===== src/rtl/bitcore_mem_port.sv =====
// Core-side bit memory port: queues core load/store requests and replays them to the
// arbiter slice one at a time. Optional issue timeout is compiled in with BITCORE_MEMPORT_TIMEOUT_EN.
module bitcore_mem_port #(
    parameter int FIFO_DEPTH     = 4,
    parameter int ADDR_W         = 16,
    parameter int TIMEOUT_CYCLES = 255
) (
    input  logic              CLK,
    input  logic              RST,
    input  logic              REQ_VALID,
    output logic              REQ_READY,
    input  logic              REQ_WRITE,
    input  logic [ADDR_W-1:0] REQ_ADDR,
    input  logic              REQ_WDATA,
    output logic              RSP_VALID,
    output logic              RSP_RDATA,
    output logic [ADDR_W-1:0] RSP_ADDR,
    output logic              RSP_ERR,
    output logic              ARB_WE,
    output logic              ARB_RR,
    output logic [ADDR_W-1:0] ARB_ADDR,
    output logic              ARB_WDATA,
    input  logic              ARB_RDATA,
    input  logic              ARB_ACK,
    output logic              BUSY
);
    localparam int PTR_W   = $clog2(FIFO_DEPTH);
    localparam int CNT_W   = PTR_W + 1;
    localparam int ENTRY_W = ADDR_W + 2;
    localparam logic [CNT_W-1:0] DEPTH_C = CNT_W'(FIFO_DEPTH);
    localparam logic [CNT_W-1:0] ZERO_C  = {CNT_W{1'b0}};

    if ((FIFO_DEPTH < 32'sd2) || ((FIFO_DEPTH & (FIFO_DEPTH - 32'sd1)) != 32'sd0)) begin : g_bad_depth
        $error("FIFO_DEPTH must be a power of two and at least 2");
    end
    if ((TIMEOUT_CYCLES < 32'sd1) || (TIMEOUT_CYCLES > 32'sd65535)) begin : g_bad_timeout
        $error("TIMEOUT_CYCLES must lie in 1..65535");
    end

    typedef enum logic [1:0] {
        ST_IDLE  = 2'd0,
        ST_ISSUE = 2'd1,
        ST_GAP   = 2'd2
    } state_t;

    state_t              state_r, state_next_s;
    logic [ENTRY_W-1:0]  fifo_mem_r [FIFO_DEPTH];
    logic [PTR_W-1:0]    wr_ptr_r, rd_ptr_r;
    logic [CNT_W-1:0]    count_r, count_next_s;
    logic                push_s, pop_s, abort_s, tmo_hit_s, issue_start_s;
    logic [ENTRY_W-1:0]  head_s;

    logic                req_ready_r, busy_r;
    logic                rsp_valid_r, rsp_rdata_r, rsp_err_r;
    logic [ADDR_W-1:0]   rsp_addr_r;
    logic                arb_we_r, arb_rr_r, arb_wdata_r;
    logic [ADDR_W-1:0]   arb_addr_r;

    // Entries are {write, addr, wdata}; fullness is guarded by the registered ready.
    assign push_s        = REQ_VALID && req_ready_r;
    assign head_s        = fifo_mem_r[rd_ptr_r];
    assign issue_start_s = (state_r == ST_IDLE) && (state_next_s == ST_ISSUE);

`ifdef BITCORE_MEMPORT_TIMEOUT_EN
    localparam logic [15:0] TMO_LAST_C = 16'(TIMEOUT_CYCLES - 1);
    logic [15:0] tmo_cnt_r;

    assign tmo_hit_s = (state_r == ST_ISSUE) && (tmo_cnt_r == TMO_LAST_C);

    // Counts ISSUE cycles spent waiting for ACK
    always_ff @(posedge CLK or posedge RST) begin
        if (RST) begin
            tmo_cnt_r <= 16'd0;
        end else if (issue_start_s) begin
            tmo_cnt_r <= 16'd0;
        end else if ((state_r == ST_ISSUE) && !ARB_ACK) begin
            tmo_cnt_r <= tmo_cnt_r + 16'd1;
        end
    end
`else
    assign tmo_hit_s = 1'b0;
`endif

    // Next-state and pop decision; ACK takes priority over a coincident timeout
    always_comb begin
        state_next_s = state_r;
        pop_s        = 1'b0;
        abort_s      = 1'b0;
        case (state_r)
            ST_IDLE: begin
                if (count_r != ZERO_C) begin
                    state_next_s = ST_ISSUE;
                end else begin
                    state_next_s = ST_IDLE;
                end
            end
            ST_ISSUE: begin
                if (ARB_ACK) begin
                    pop_s        = 1'b1;
                    state_next_s = ST_GAP;
                end else if (tmo_hit_s) begin
                    pop_s        = 1'b1;
                    abort_s      = 1'b1;
                    state_next_s = ST_GAP;
                end else begin
                    state_next_s = ST_ISSUE;
                end
            end
            ST_GAP:  state_next_s = ST_IDLE;
            default: state_next_s = ST_IDLE;
        endcase
    end

    // Post-edge occupancy, used for the registered ready/busy flags
    always_comb begin
        count_next_s = count_r;
        case ({push_s, pop_s})
            2'b10:   count_next_s = count_r + CNT_W'(1);
            2'b01:   count_next_s = count_r - CNT_W'(1);
            default: count_next_s = count_r;
        endcase
    end

    // FSM state register
    always_ff @(posedge CLK or posedge RST) begin
        if (RST) begin
            state_r <= ST_IDLE;
        end else begin
            state_r <= state_next_s;
        end
    end

    // Request storage; contents need no reset because occupancy gates every read
    always_ff @(posedge CLK) begin
        if (push_s) begin
            fifo_mem_r[wr_ptr_r] <= {REQ_WRITE, REQ_ADDR, REQ_WDATA};
        end
    end

    // FIFO pointers and occupancy
    always_ff @(posedge CLK or posedge RST) begin
        if (RST) begin
            wr_ptr_r <= {PTR_W{1'b0}};
            rd_ptr_r <= {PTR_W{1'b0}};
            count_r  <= ZERO_C;
        end else begin
            if (push_s) begin
                wr_ptr_r <= wr_ptr_r + PTR_W'(1);
            end
            if (pop_s) begin
                rd_ptr_r <= rd_ptr_r + PTR_W'(1);
            end
            count_r <= count_next_s;
        end
    end

    // Registered core-facing flags and completion
    always_ff @(posedge CLK or posedge RST) begin
        if (RST) begin
            req_ready_r <= 1'b0;
            busy_r      <= 1'b0;
            rsp_valid_r <= 1'b0;
            rsp_rdata_r <= 1'b0;
            rsp_err_r   <= 1'b0;
            rsp_addr_r  <= {ADDR_W{1'b0}};
        end else begin
            req_ready_r <= (count_next_s != DEPTH_C);
            busy_r      <= (count_next_s != ZERO_C) || (state_next_s != ST_IDLE);
            rsp_valid_r <= pop_s;
            if (pop_s) begin
                rsp_addr_r  <= arb_addr_r;
                rsp_rdata_r <= ARB_ACK && arb_rr_r && ARB_RDATA;
                rsp_err_r   <= abort_s;
            end
        end
    end

    // Arbiter strobes, address and data held for the whole ISSUE phase
    always_ff @(posedge CLK or posedge RST) begin
        if (RST) begin
            arb_we_r    <= 1'b0;
            arb_rr_r    <= 1'b0;
            arb_addr_r  <= {ADDR_W{1'b0}};
            arb_wdata_r <= 1'b0;
        end else if (issue_start_s) begin
            arb_we_r    <= head_s[ENTRY_W-1];
            arb_rr_r    <= !head_s[ENTRY_W-1];
            arb_addr_r  <= head_s[ENTRY_W-2:1];
            arb_wdata_r <= head_s[ENTRY_W-1] && head_s[0];
        end else if (pop_s) begin
            arb_we_r <= 1'b0;
            arb_rr_r <= 1'b0;
        end
    end

    assign REQ_READY = req_ready_r;
    assign BUSY      = busy_r;
    assign RSP_VALID = rsp_valid_r;
    assign RSP_RDATA = rsp_rdata_r;
    assign RSP_ADDR  = rsp_addr_r;
    assign RSP_ERR   = rsp_err_r;
    assign ARB_WE    = arb_we_r;
    assign ARB_RR    = arb_rr_r;
    assign ARB_ADDR  = arb_addr_r;
    assign ARB_WDATA = arb_wdata_r;

endmodule


===== config.mk =====
export PLATFORM = asap7
export DESIGN_NAME = bitcore_mem_port
export DESIGN_NICKNAME = d
export VERILOG_FILES = /design/src/rtl/bitcore_mem_port.sv
export SDC_FILE = /design/constraint.sdc
export NUM_CORES = 1
export LEC_CHECK = 0
export ABC_AREA = 1
export ABC_CLOCK_PERIOD_IN_PS = 780
export BUFFER_PORTS_ARGS = -buffer_cell BUFx2_ASAP7_75t_R
export CELL_PAD_IN_SITES_DETAIL_PLACEMENT = 0
export CELL_PAD_IN_SITES_GLOBAL_PLACEMENT = 2
export CORE_MARGIN = 1
export CORE_UTILIZATION = 43
export CORNER = TC
export DETAILED_ROUTE_END_ITERATION = 8
export PLACE_DENSITY = 0.82
export RECOVER_POWER = 50
export SLEW_MARGIN = 10
export SYNTH_ARGS = -nofsm -noshare
export SYNTH_HDL_FRONTEND = slang
export SYNTH_SLANG_ARGS = --single-unit

===== constraint.sdc =====
# times in ps, capacitances in fF
create_clock -name CLK -period 780 [get_ports CLK]
set_clock_uncertainty 20 [all_clocks]
set_input_delay 39 -clock CLK [delete_from_list [all_inputs] [get_ports CLK]]
set_output_delay 39 -clock CLK [all_outputs]
set_load 3 [all_outputs]

==> metrics.md, run 1 <==
| Metric | Value |
|---|---|
| Status | finished, violations left |
| Violated checks | max-slew violations |
| Synthesized area | 76.8 um2 |
| Clock latency on the worst-skew pair | ~86 ps |
| Warnings, synthesis | 1 |
| Layout cell share with drive strength beyond 1 | 33.2% |
| Final Cell Area | 93.3 um2 |
| First-pass GRT wire length | ~2300 um |
| Largest fanout on the critical path | 22 |
| Hold buffers post-CTS | 78 |
| Clock root cell | BUFx4 |
| Crit Path Class | flip-flop to flip-flop |
| Clock Sinks | 119 |
| CP Capture Type | flip-flop |
| Rows | 49 |
| GRT Residual Overflow | 0 |
| Starting density of the core | 43.7% |
| Max-slew violation count | 48 |
| Post-layout util | 53.1% |
| Via/cell ratio | around 6.1 |
| I/O pin count | 63 |
| Total Wirelength | 1390 um |
| CP peak stage delay | 130 ps |
| Fillers | 958 |
| Syn Inst Count | 531 |
| M4 wire len | between 90 and 100 um |
| Vias in the first global route | 4724 |
| Worst EP required | 822 ps |
| I/O Buffers | 61 |
| Hold Crit Class | input pin to flip-flop |
| FMAX | 2530 MHz |
| Cell area power density | 11600 nW/um2 |
| Total Neg Setup Slack | 0 ps |
| Final #Nets | 728 |
| Global Route Usage Sum | 7.65% |
| Core ar. | 176 um2 |
| CTS clk-pin slew, worst paths | between 10 and 15 ps |
| HPWL after detailed placement | between 800 and 900 um |
| Height of the die | approximately 15 um |
| Post-Place Cell Area | 82.1 um2 |
| H-tree depth | 4 |
| CTS buffer count | 17 |
| Worst setup SP type | flip-flop |
| Largest net degree at the start of global routing | 48 |
| Avg WL per Cell | 1.70 um |
| Area Growth Syn to Fin | 21.5% |
| Worst-Margin Slew | just over 400 ps |
| Final hold vios | 0 |
| Peak VDD IR | about 2.3 mV |
| M3 wire length | 627 um |
| Drt first pass iters | 3 |
| DRT M2 WL | 632 um |
| Slew headroom | -27.3% |
| Total die area | 236 um2 |
| Antenna cell count | 0 |
| Flops & latches, synth | 119 |
| RSZ-0062 raised after global routing | false |
| Critical path, cell by cell | INVx1, AO21x1, AO21x1, AO21x1, NAND2x1 |
| Post-synth top area share | a little over a quarter |
| CTS-repair resized insts | 0 |
| Antenna viol nets, final | 0 |
| Initial DRC Count | 131 |
| Die W | 15.4 um |
| Final Critical Period | 395 ps |
| Tcrit/Tclk final | 50.6% |
| Area contributors post-synth | DFFHQNx1, DFFASRHQNx1, AO21x1 |
| DR vias | 4992 |
| DRC viols | 0 |
| CTS tree | built |
| Post-CTS Setup Bufs | 0 |
| Synth area leader | DFFHQNx1 |
| Total leakage power | 68.3 nW |
| Seq/Total Area, Yosys | 50.6% |
| Most frequent CP cell | AO21x1 |
| MaxCap Viol Count | 0 |
| Endpoints failing setup | 0 |
| Distinct cell type count after synthesis | 31 |
| Max stage delay cell, worst path | DFFASRHQNx1 |
| Mean Syn Cell Area | roughly 0.14 um2 |
| RePlAce Congestion | 0.518 |
| Crit path DAT | 437 ps |
| Maximum root-to-sink buffer count | 2 |
==> synthesized netlist by cell type, drive strengths merged <==
cell type and count:
AO21 181, NOR2 93, DFFHQN 72, INV 50, DFFASRHQN 47, BUF 33, OAI21 22, AND2 6
NAND2 6, XOR2 5, AOI21 4, AND3 3, NAND3 3, FA 1, NOR3 1, OR3 1
TIEHI 1, TIELO 1, XNOR2 1
==> critical path, delay by kind of cell, from the launching register on <==
kind,cells,cell delay [ps]
compound gates,3,93
buf+inv,1,110
flops,1,130
simple gates,1,14
==> where the power goes <==
group          switching [mW]  internal (mW)
logic                   0.224          0.232
clock network          0.0731          0.140
registers              0.0746          0.336
==> sequential cells by signal (all words and copies together) (netlist names), 2 cells and up <==
register    count
RSP_ADDR       16
fifo_mem_r     72
count_r         3
wr_ptr_r        2
rd_ptr_r        2
ARB_ADDR       16
==> placed cells by master (no fill, tap or decap), drive strengths merged <==
cell         n
TIEHI       47
XNOR2        1
TIELO        1
XOR2         5
AND2         6
FA           1
OAI21       22
OR3          1
NAND3        3
DFFASRHQN   47
BUF        168
AND3         3
INV         54
AO21       181
NOR3         1
NOR2        93
AOI21        4
NAND2        6
DFFHQN      72
==> worst paths after layout <==
path | depth (start not counted) | endpoint | slack, ps | from
setup / recovery | 5 | ARB_WE$_DFFE_PP0P_ | 385 | rd_ptr_r[0]$_DFFE_PP0P_
hold / removal | 5 | RSP_RDATA$_DFFE_PP0P_ | 5 | ARB_RDATA
setup reg to reg | 5 | ARB_WE$_DFFE_PP0P_ | 385 | rd_ptr_r[0]$_DFFE_PP0P_
hold reg to reg | 1 | ARB_ADDR[2]$_DFFE_PP0P_ | 42 | ARB_ADDR[2]$_DFFE_PP0P_
max in group asynchronous | 3 | ARB_ADDR[10]$_DFFE_PP0P_ | 611 | RST
min in group asynchronous | 3 | RSP_ADDR[8]$_DFFE_PP0P_ | 62 | RST
==> logic make-up (layout without fill, tap and decap cells) <==
logic type	after synthesis	count (layout)	synth area share, %
other	2	48	0.114
flip-flops	119	119	50.6
XOR/XNOR	6	6	1.29
AND/OR/NAND/NOR	113	113	13.9
buffers and inverters	83	222	8.43
adder cells (fa/ha/maj)	1	1	0.266
AO/OA/AOI/OAI	207	207	25.5
==> routing by layer <==
layer | global-route usage (%) | part of all wire (%) | up-vias
M4 | 2.81 | 7.1 | 35
M2 | 18.7 | 46 | 2725
M1 | - | - | 2026
M3 | 14.0 | 45 | 206
M5 | 2.23 | 2.0 | 0
M7 | 0 | 0 | -
M6 | 0 | 0 | 0
==> per-stage QoR <==
stage	hold slack (ps)	instances	setup WS [ps]	power (mW)
global placement	41.7	705	383	0.848
detailed placement	42.6	705	382	0.851
floorplan	27.2	577	443	0.803
CTS	1.98	814	385	1.08
finish	4.56	814	385	1.08
global route	0.346	814	365	1.12
==> cell type report <==
class                           count  area [um2]  area share, %
Sequential cell                   119        38.8           41.6
Multi-Input combinational cell    327        31.3           33.6
Timing Repair Buffer              141        10.3           11.0
Clock buffer                       27        5.29           5.67
Tap cell                           98        2.86           3.06
Inverter                           50        2.32           2.49
Tie cell                           48        2.10           2.25
Clock inverter                      4       0.262          0.281
No activity file was read; power rests on OpenSTA's default activity.
==> run 2: changes to the inputs <==
Settings changed: ABC_CLOCK_PERIOD_IN_PS 780 to 320, CORE_UTILIZATION 43 to 36, PLACE_DENSITY 0.82 to 0.73.
Clock period 780 ps to 320 ps, I/O delays scaled along.
==> metrics.md, run 2 (synthesis gave the netlist of run 1 again) <==
| Metric | Value |
|---|---|
| RePlAce Congestion | 0.540 (+4.1%) |
| Top Layer Used | M5 |
| CTS buffer count | 17 (unchanged) |
| Slew headroom | 48.2% (+75 points) |
| Crit path DAT | 349 ps (-88 ps) |
| Maximum root-to-sink buffer count | 2 (unchanged) |
| R2R cell count | 9 (+4) |
| M4 wire len | 93 um (-6.1%) |
| I/O Buffers | 61 (unchanged) |
| Area Growth Syn to Fin | 26.1% |
| CTS clk-pin slew, worst paths | 14 ps (about the same) |
| Die W | 16.6 um (+8.1%) |
| Worst setup SP type | flip-flop |
| Setup crit start | REQ_READY$_DFF_PP0_ |
| Total Neg Setup Slack | 0 ps (unchanged) |
| DRC viols | 0 (unchanged) |
| Worst setup path end | fifo_mem_r[3][17]$_DFFE_PP_ |
| Final #Nets | 765 (+5.1%) |
| DR vias | 5206 (+4.3%) |
| Clock Sinks | 119 (unchanged) |
| Via/cell ratio | 6.05 (-1.3%) |
| MaxCap Viol Count | 0 (unchanged) |
| Total Wirelength | 1450 um (+4.3%) |
| Antenna viol nets, final | 0 (unchanged) |
| Drt first pass iters | 2 (-1) |
| Largest net degree at the start of global routing | 40 (-17%) |
| Avg WL per Cell | 1.68 um (-1.3%) |
| Reg2reg end | fifo_mem_r[3][17]$_DFFE_PP_ |
| Rows | 53 (+8.2%) |
| Max reg flops | 72 (unchanged) |
| Post-layout util | 46.6% (-6.5 points) |
| Final hold vios | 0 (unchanged) |
| Clock root cell | BUFx4 |
| Max-slew violation count | 0 (-100%) |
| CTS tree | built |
| Clock latency on the worst-skew pair | 82 ps (-4 ps) |
| Endpoints failing setup | 0 (unchanged) |
| Most frequent cells in the layout | BUFx2, AO21x1, NOR2x1 |
| First-pass GRT wire length | 2390 um (+6.0%) |
| Peak VDD IR | 5.95 mV (+160%) |
| Worst EP required | 368 ps (-454 ps) |
| RSZ-0062 raised after global routing | false |
| GRT Residual Overflow | 0 (unchanged) |
| Antenna cell count | 0 (unchanged) |
| Global Route Usage Sum | 6.68% (-0.98 points) |
| DRT M2 WL | 656 um (+3.8%) |
| Starting density of the core | 36.9% (-6.8 points) |
| Reg with most FFs | fifo_mem_r |
| Cell area power density | 27600 nW/um2 (+140%) |
| HPWL after detailed placement | 913 um (+4.2%) |
| Vias in the first global route | 4941 (+4.6%) |
| Post-CTS Setup Bufs | 0 (unchanged) |
| Crit Path Class | flip-flop to flip-flop |
| CTS-repair resized insts | 0 (unchanged) |
| Core ar. | 208 um2 (+18%) |
| H-tree depth | 4 (unchanged) |
| WHS | 6.82 ps (+2.25 ps) |
| FF-to-FF Start | REQ_READY$_DFF_PP0_ |
| Total die area | 276 um2 (+17%) |
| M3 wire length | 656 um (+4.6%) |
| I/O pin count | 63 (unchanged) |
| FF-to-FF setup slack | 19 ps (-366 ps) |
| Worst-Margin Slew | 166 ps (-242 ps) |
| Most common cell after layout, fill and taps aside | BUFx2 |
| Hold Crit Class | input pin to flip-flop |
| Tcrit/Tclk final | 94.1% (+43 points) |
| Hold buffers post-CTS | 107 (+37%) |
| Initial DRC Count | 37 (-72%) |
| CP Capture Type | flip-flop |
| Tot Pwr | 2.68 mW (+150%) |
| Status | finished, final reports clean |
| Total leakage power | 72.4 nW (+6.1%) |
| Layout cell share with drive strength beyond 1 | 36.9% (+3.6 points) |
| FMAX | 3320 MHz (+31%) |
| Final Critical Period | 301 ps (-93.8 ps) |
| Height of the die | 16.6 um (+8.1%) |
| Largest fanout on the critical path | 36 (+64%) |
==> run 2: cell type report <==
class                           count  area [um2]
Tap cell                          106        3.09
Inverter                           50        2.35
Sequential cell                   119        38.8
Multi-Input combinational cell    327        31.5
Fill cell                        1094         111
Clock inverter                      6       0.350
Tie cell                           48        2.10
Timing Repair Buffer              178        13.3
Clock buffer                       26        5.37
==> run 2: per-stage QoR <==
| stage | instance area [um2] | std cells | setup slack, ps |
|---|---|---|---|
| after global placement | 83.4 | 721 | 24.3 |
| after detailed placement | 83.4 | 721 | 20.3 |
| after global routing | 96.9 | 860 | 8.03 |
| after floorplan | 78.9 | 577 | -12.0 |
| final | 96.9 | 860 | 19.0 |
| after CTS | 96.9 | 860 | 20.0 |
==> run 2: worst min-delay path by stage <==
stage,start,to,slack (ps),depth (start not counted)
floorplan,REQ_ADDR[10],fifo_mem_r[0][11]$_DFFE_PP_,4,1
global placement,REQ_ADDR[10],fifo_mem_r[0][11]$_DFFE_PP_,26,2
detailed placement,REQ_ADDR[15],fifo_mem_r[0][16]$_DFFE_PP_,27,2
CTS,ARB_ACK,count_r[1]$_DFF_PP0_,2,7
global route,REQ_ADDR[1],fifo_mem_r[3][2]$_DFFE_PP_,5,6
finish,ARB_ACK,count_r[1]$_DFF_PP0_,7,7
==> run 2: per-layer routing <==
metal	global-route usage, %	vias to the layer above
M1	-	2101
M2	16.2	2872
M3	12.2	196
M4	2.24	37
M5	2.18	0
M6	0	0
M7	0	-
==> run 2: power breakdown <==
part,switching (mW),internal (mW),total [mW]
Clock,0.179,0.351,0.530
Combinational,0.577,0.590,1.17
Sequential,0.160,0.819,0.979
==> run 2: worst max-delay path: stages, from the launching register on <==
cell and delay [ps]:
DFFASRHQNx1 65, INVx4 11, NAND2x2 16, BUFx2 37, NOR2x2 18, AND2x2 25
BUFx6f 31, NOR2x1 18, AO21x1 18, BUFx2 18
==> run 3: changes to the inputs <==
Settings changed: ABC_CLOCK_PERIOD_IN_PS 320 to 310, CORE_UTILIZATION 36 to 40, PLACE_DENSITY 0.73 to 0.77.
Clock period 320 ps to 310 ps, I/O delays scaled along.
==> metrics.md, run 3 (synthesis gave the netlist of run 1 again) <==
| Metric | Value |
|---|---|
| Status | finished, final reports clean |
| Setup crit start | REQ_READY$_DFF_PP0_ |
| Final Critical Period | 296 ps (-4.70 ps) |
| Drt first pass iters | 3 (+1) |
| Switching Share | 34.4% (+0.21 points) |
| Post-Place Cell Area | 83.5 um2 (+0.10%) |
| HPWL after detailed placement | 898 um (-1.6%) |
| Post-placement cell count | 718 (-0.42%) |
| Non-filler cells, final | 854 (-0.70%) |
| Avg WL per Cell | 1.67 um (-0.90%) |
| Psw | 0.937 mW (+2.3%) |
| Antenna cell count | 0 (unchanged) |
| FF-to-FF setup slack | 14 ps (-5 ps) |
| Worst-Margin Slew | 200 ps (+33.8 ps) |
| Hold EP | count_r[1]$_DFF_PP0_ |
| Area Growth Syn to Fin | 25.4% |
| Endpoints failing setup | 0 (unchanged) |
| Maximum root-to-sink buffer count | 2 (unchanged) |
| Antenna viol nets, final | 0 (unchanged) |
| DR vias | 5136 (-1.3%) |
| First-pass GRT wire length | 2300 um (-3.8%) |
| I/O pin count | 63 (unchanged) |
| Height of the die | 15.9 um (-4.5%) |
| Crit Path Class | flip-flop to flip-flop |
| CP Capture Type | flip-flop |
| MaxCap Viol Count | 0 (unchanged) |
| H-tree depth | 4 (unchanged) |
| I/O Buffers | 61 (unchanged) |
| CTS buffer count | 17 (unchanged) |
| Seq pwr share | 37.2% (+0.6 points) |
| Slew headroom | 37.6% (-11 points) |
| Max reg flops | 72 (unchanged) |
| R2R cell count | 9 (unchanged) |
| Internal | 1.78 mW (+1.3%) |
| Initial DRC Count | 73 (+97%) |
| FF-to-FF Start | REQ_READY$_DFF_PP0_ |
| Clock latency on the worst-skew pair | 82 ps (about the same) |
| FMAX | 3370 MHz (+1.6%) |
| CTS-repair resized insts | 0 (unchanged) |
| Reg2reg end | fifo_mem_r[1][10]$_DFFE_PP_ |
| Total Wirelength | 1420 um (-1.6%) |
| Via/cell ratio | 6.01 (-0.65%) |
| GRT Residual Overflow | 0 (unchanged) |
| Global Route Usage Sum | 7.29% (+0.62 points) |
| Rows | 51 (-3.8%) |
| Layout cell share with drive strength beyond 1 | 37.2% (+0.36 points) |
| Hold_sp | ARB_ACK |
| Post-layout util | 50.6% (+4.0 points) |
| Clock root cell | BUFx4 |
| DRC viols | 0 (unchanged) |
| Starting density of the core | 40.3% (+3.4 points) |
| Most common cell after layout, fill and taps aside | BUFx2 |
| Clk pwr share | 18.2% (-1.6 points) |
| Crit path DAT | 345 ps (-5 ps) |
| Die W | 15.9 um (-4.5%) |
| Largest fanout on the critical path | 36 (unchanged) |
| RePlAce Congestion | 0.538 (-0.33%) |
| WHS | 4.31 ps (-2.50 ps) |
| Max-slew violation count | 0 (unchanged) |
| Worst setup SP type | flip-flop |
| Most frequent cells in the layout | BUFx2, AO21x1, NOR2x1 |
| Vias in the first global route | 4806 (-2.7%) |
| CTS tree | built |
| Peak VDD IR | 5.84 mV (-1.9%) |
| Hold Path Cell Cnt | 7 (unchanged) |
| CTS clk-pin slew, worst paths | 13 ps (about the same) |
| Tcrit/Tclk final | 95.6% (+1.5 points) |
| Total Neg Setup Slack | 0 ps (unchanged) |
| Total leakage power | 71.6 nW (-1.1%) |
| Cell area power density | 28300 nW/um2 (+2.3%) |
| Reg with most FFs | fifo_mem_r |
| Largest net degree at the start of global routing | 48 (+20%) |
| Worst EP required | 358 ps (-10 ps) |
| Final #Nets | 764 (-0.13%) |
| Hold Crit Class | input pin to flip-flop |
| Total die area | 251 um2 (-8.8%) |
| Final Cell Area | 96.2 um2 (-0.63%) |
| Clock Sinks | 119 (unchanged) |
| Final hold vios | 0 (unchanged) |
| Combinational Power Share | 44.6% (+1.0 points) |
| Core ar. | 190 um2 (-8.4%) |
| RSZ-0062 raised after global routing | false |
==> run 3: final cells by class <==
class	count	area, um2
repair buffers	177	13.4
tie cells	48	2.10
multi-input cells	327	31.5
well taps	102	2.97
flip-flops and latches	119	38.8
clock buffers	31	5.12
inverters	50	2.36
fillers	1023	94.1
==> run 3: power by group through the flow <==
| stage | clock network, mW | registers (mW) | logic [mW] |
|---|---|---|---|
| 6_report | 0.495 | 1.01 | 1.21 |
| 4_1_cts | 0.500 | 1.01 | 1.22 |
| 2_1_floorplan | 0 | 1.01 | 1.02 |
| 3_5_place_dp | 0 | 1.02 | 1.15 |
| 3_3_place_gp | 0 | 1.02 | 1.14 |
| 5_1_grt | 0.517 | 1.03 | 1.28 |
==> run 3: worst max path at each step <==
stage	slack (ps)	endpoint	cells past startpoint
6_report	14	fifo_mem_r[1][10]$_DFFE_PP_	9
5_1_grt	5	BUSY$_DFF_PP0_	9
4_1_cts	10	REQ_READY$_DFF_PP0_	6
3_5_place_dp	11	REQ_READY$_DFF_PP0_	6
3_3_place_gp	16	REQ_READY$_DFF_PP0_	6
2_1_floorplan	-22	REQ_READY$_DFF_PP0_	11
==> run 3: what timing repair did <==
action,CTS,global route
hold buffers,104,0
endpoints found under the setup margin,0,2
hold endpoints to repair,146,0
setup buffers,0,1
==> run 3: worst max-delay path: stages, from the launching register on <==
cell         delay [ps]
DFFASRHQNx1          65
INVx4                11
NAND2x2              16
BUFx3                31
NOR2x2               16
AND2x2               25
BUFx10               30
NOR2x1               18
AO21x2               19
BUFx2                17
==> run 3: per-layer routing <==
metal	track usage [%]	wire length, um	vias up
M1	-	-	2098
M2	17.6	622	2777
M3	13.6	643	219
M4	2.53	115	42
M5	2.25	41	0
M6	0	0	0
M7	0	0	-
==> run 3: per-stage QoR <==
step	worst slack [ps]	power [mW]
global placement	16.4	2.16
CTS	10.3	2.73
finish	13.7	2.72
detailed placement	10.8	2.17
global route	4.51	2.82
floorplan	-22.0	2.02
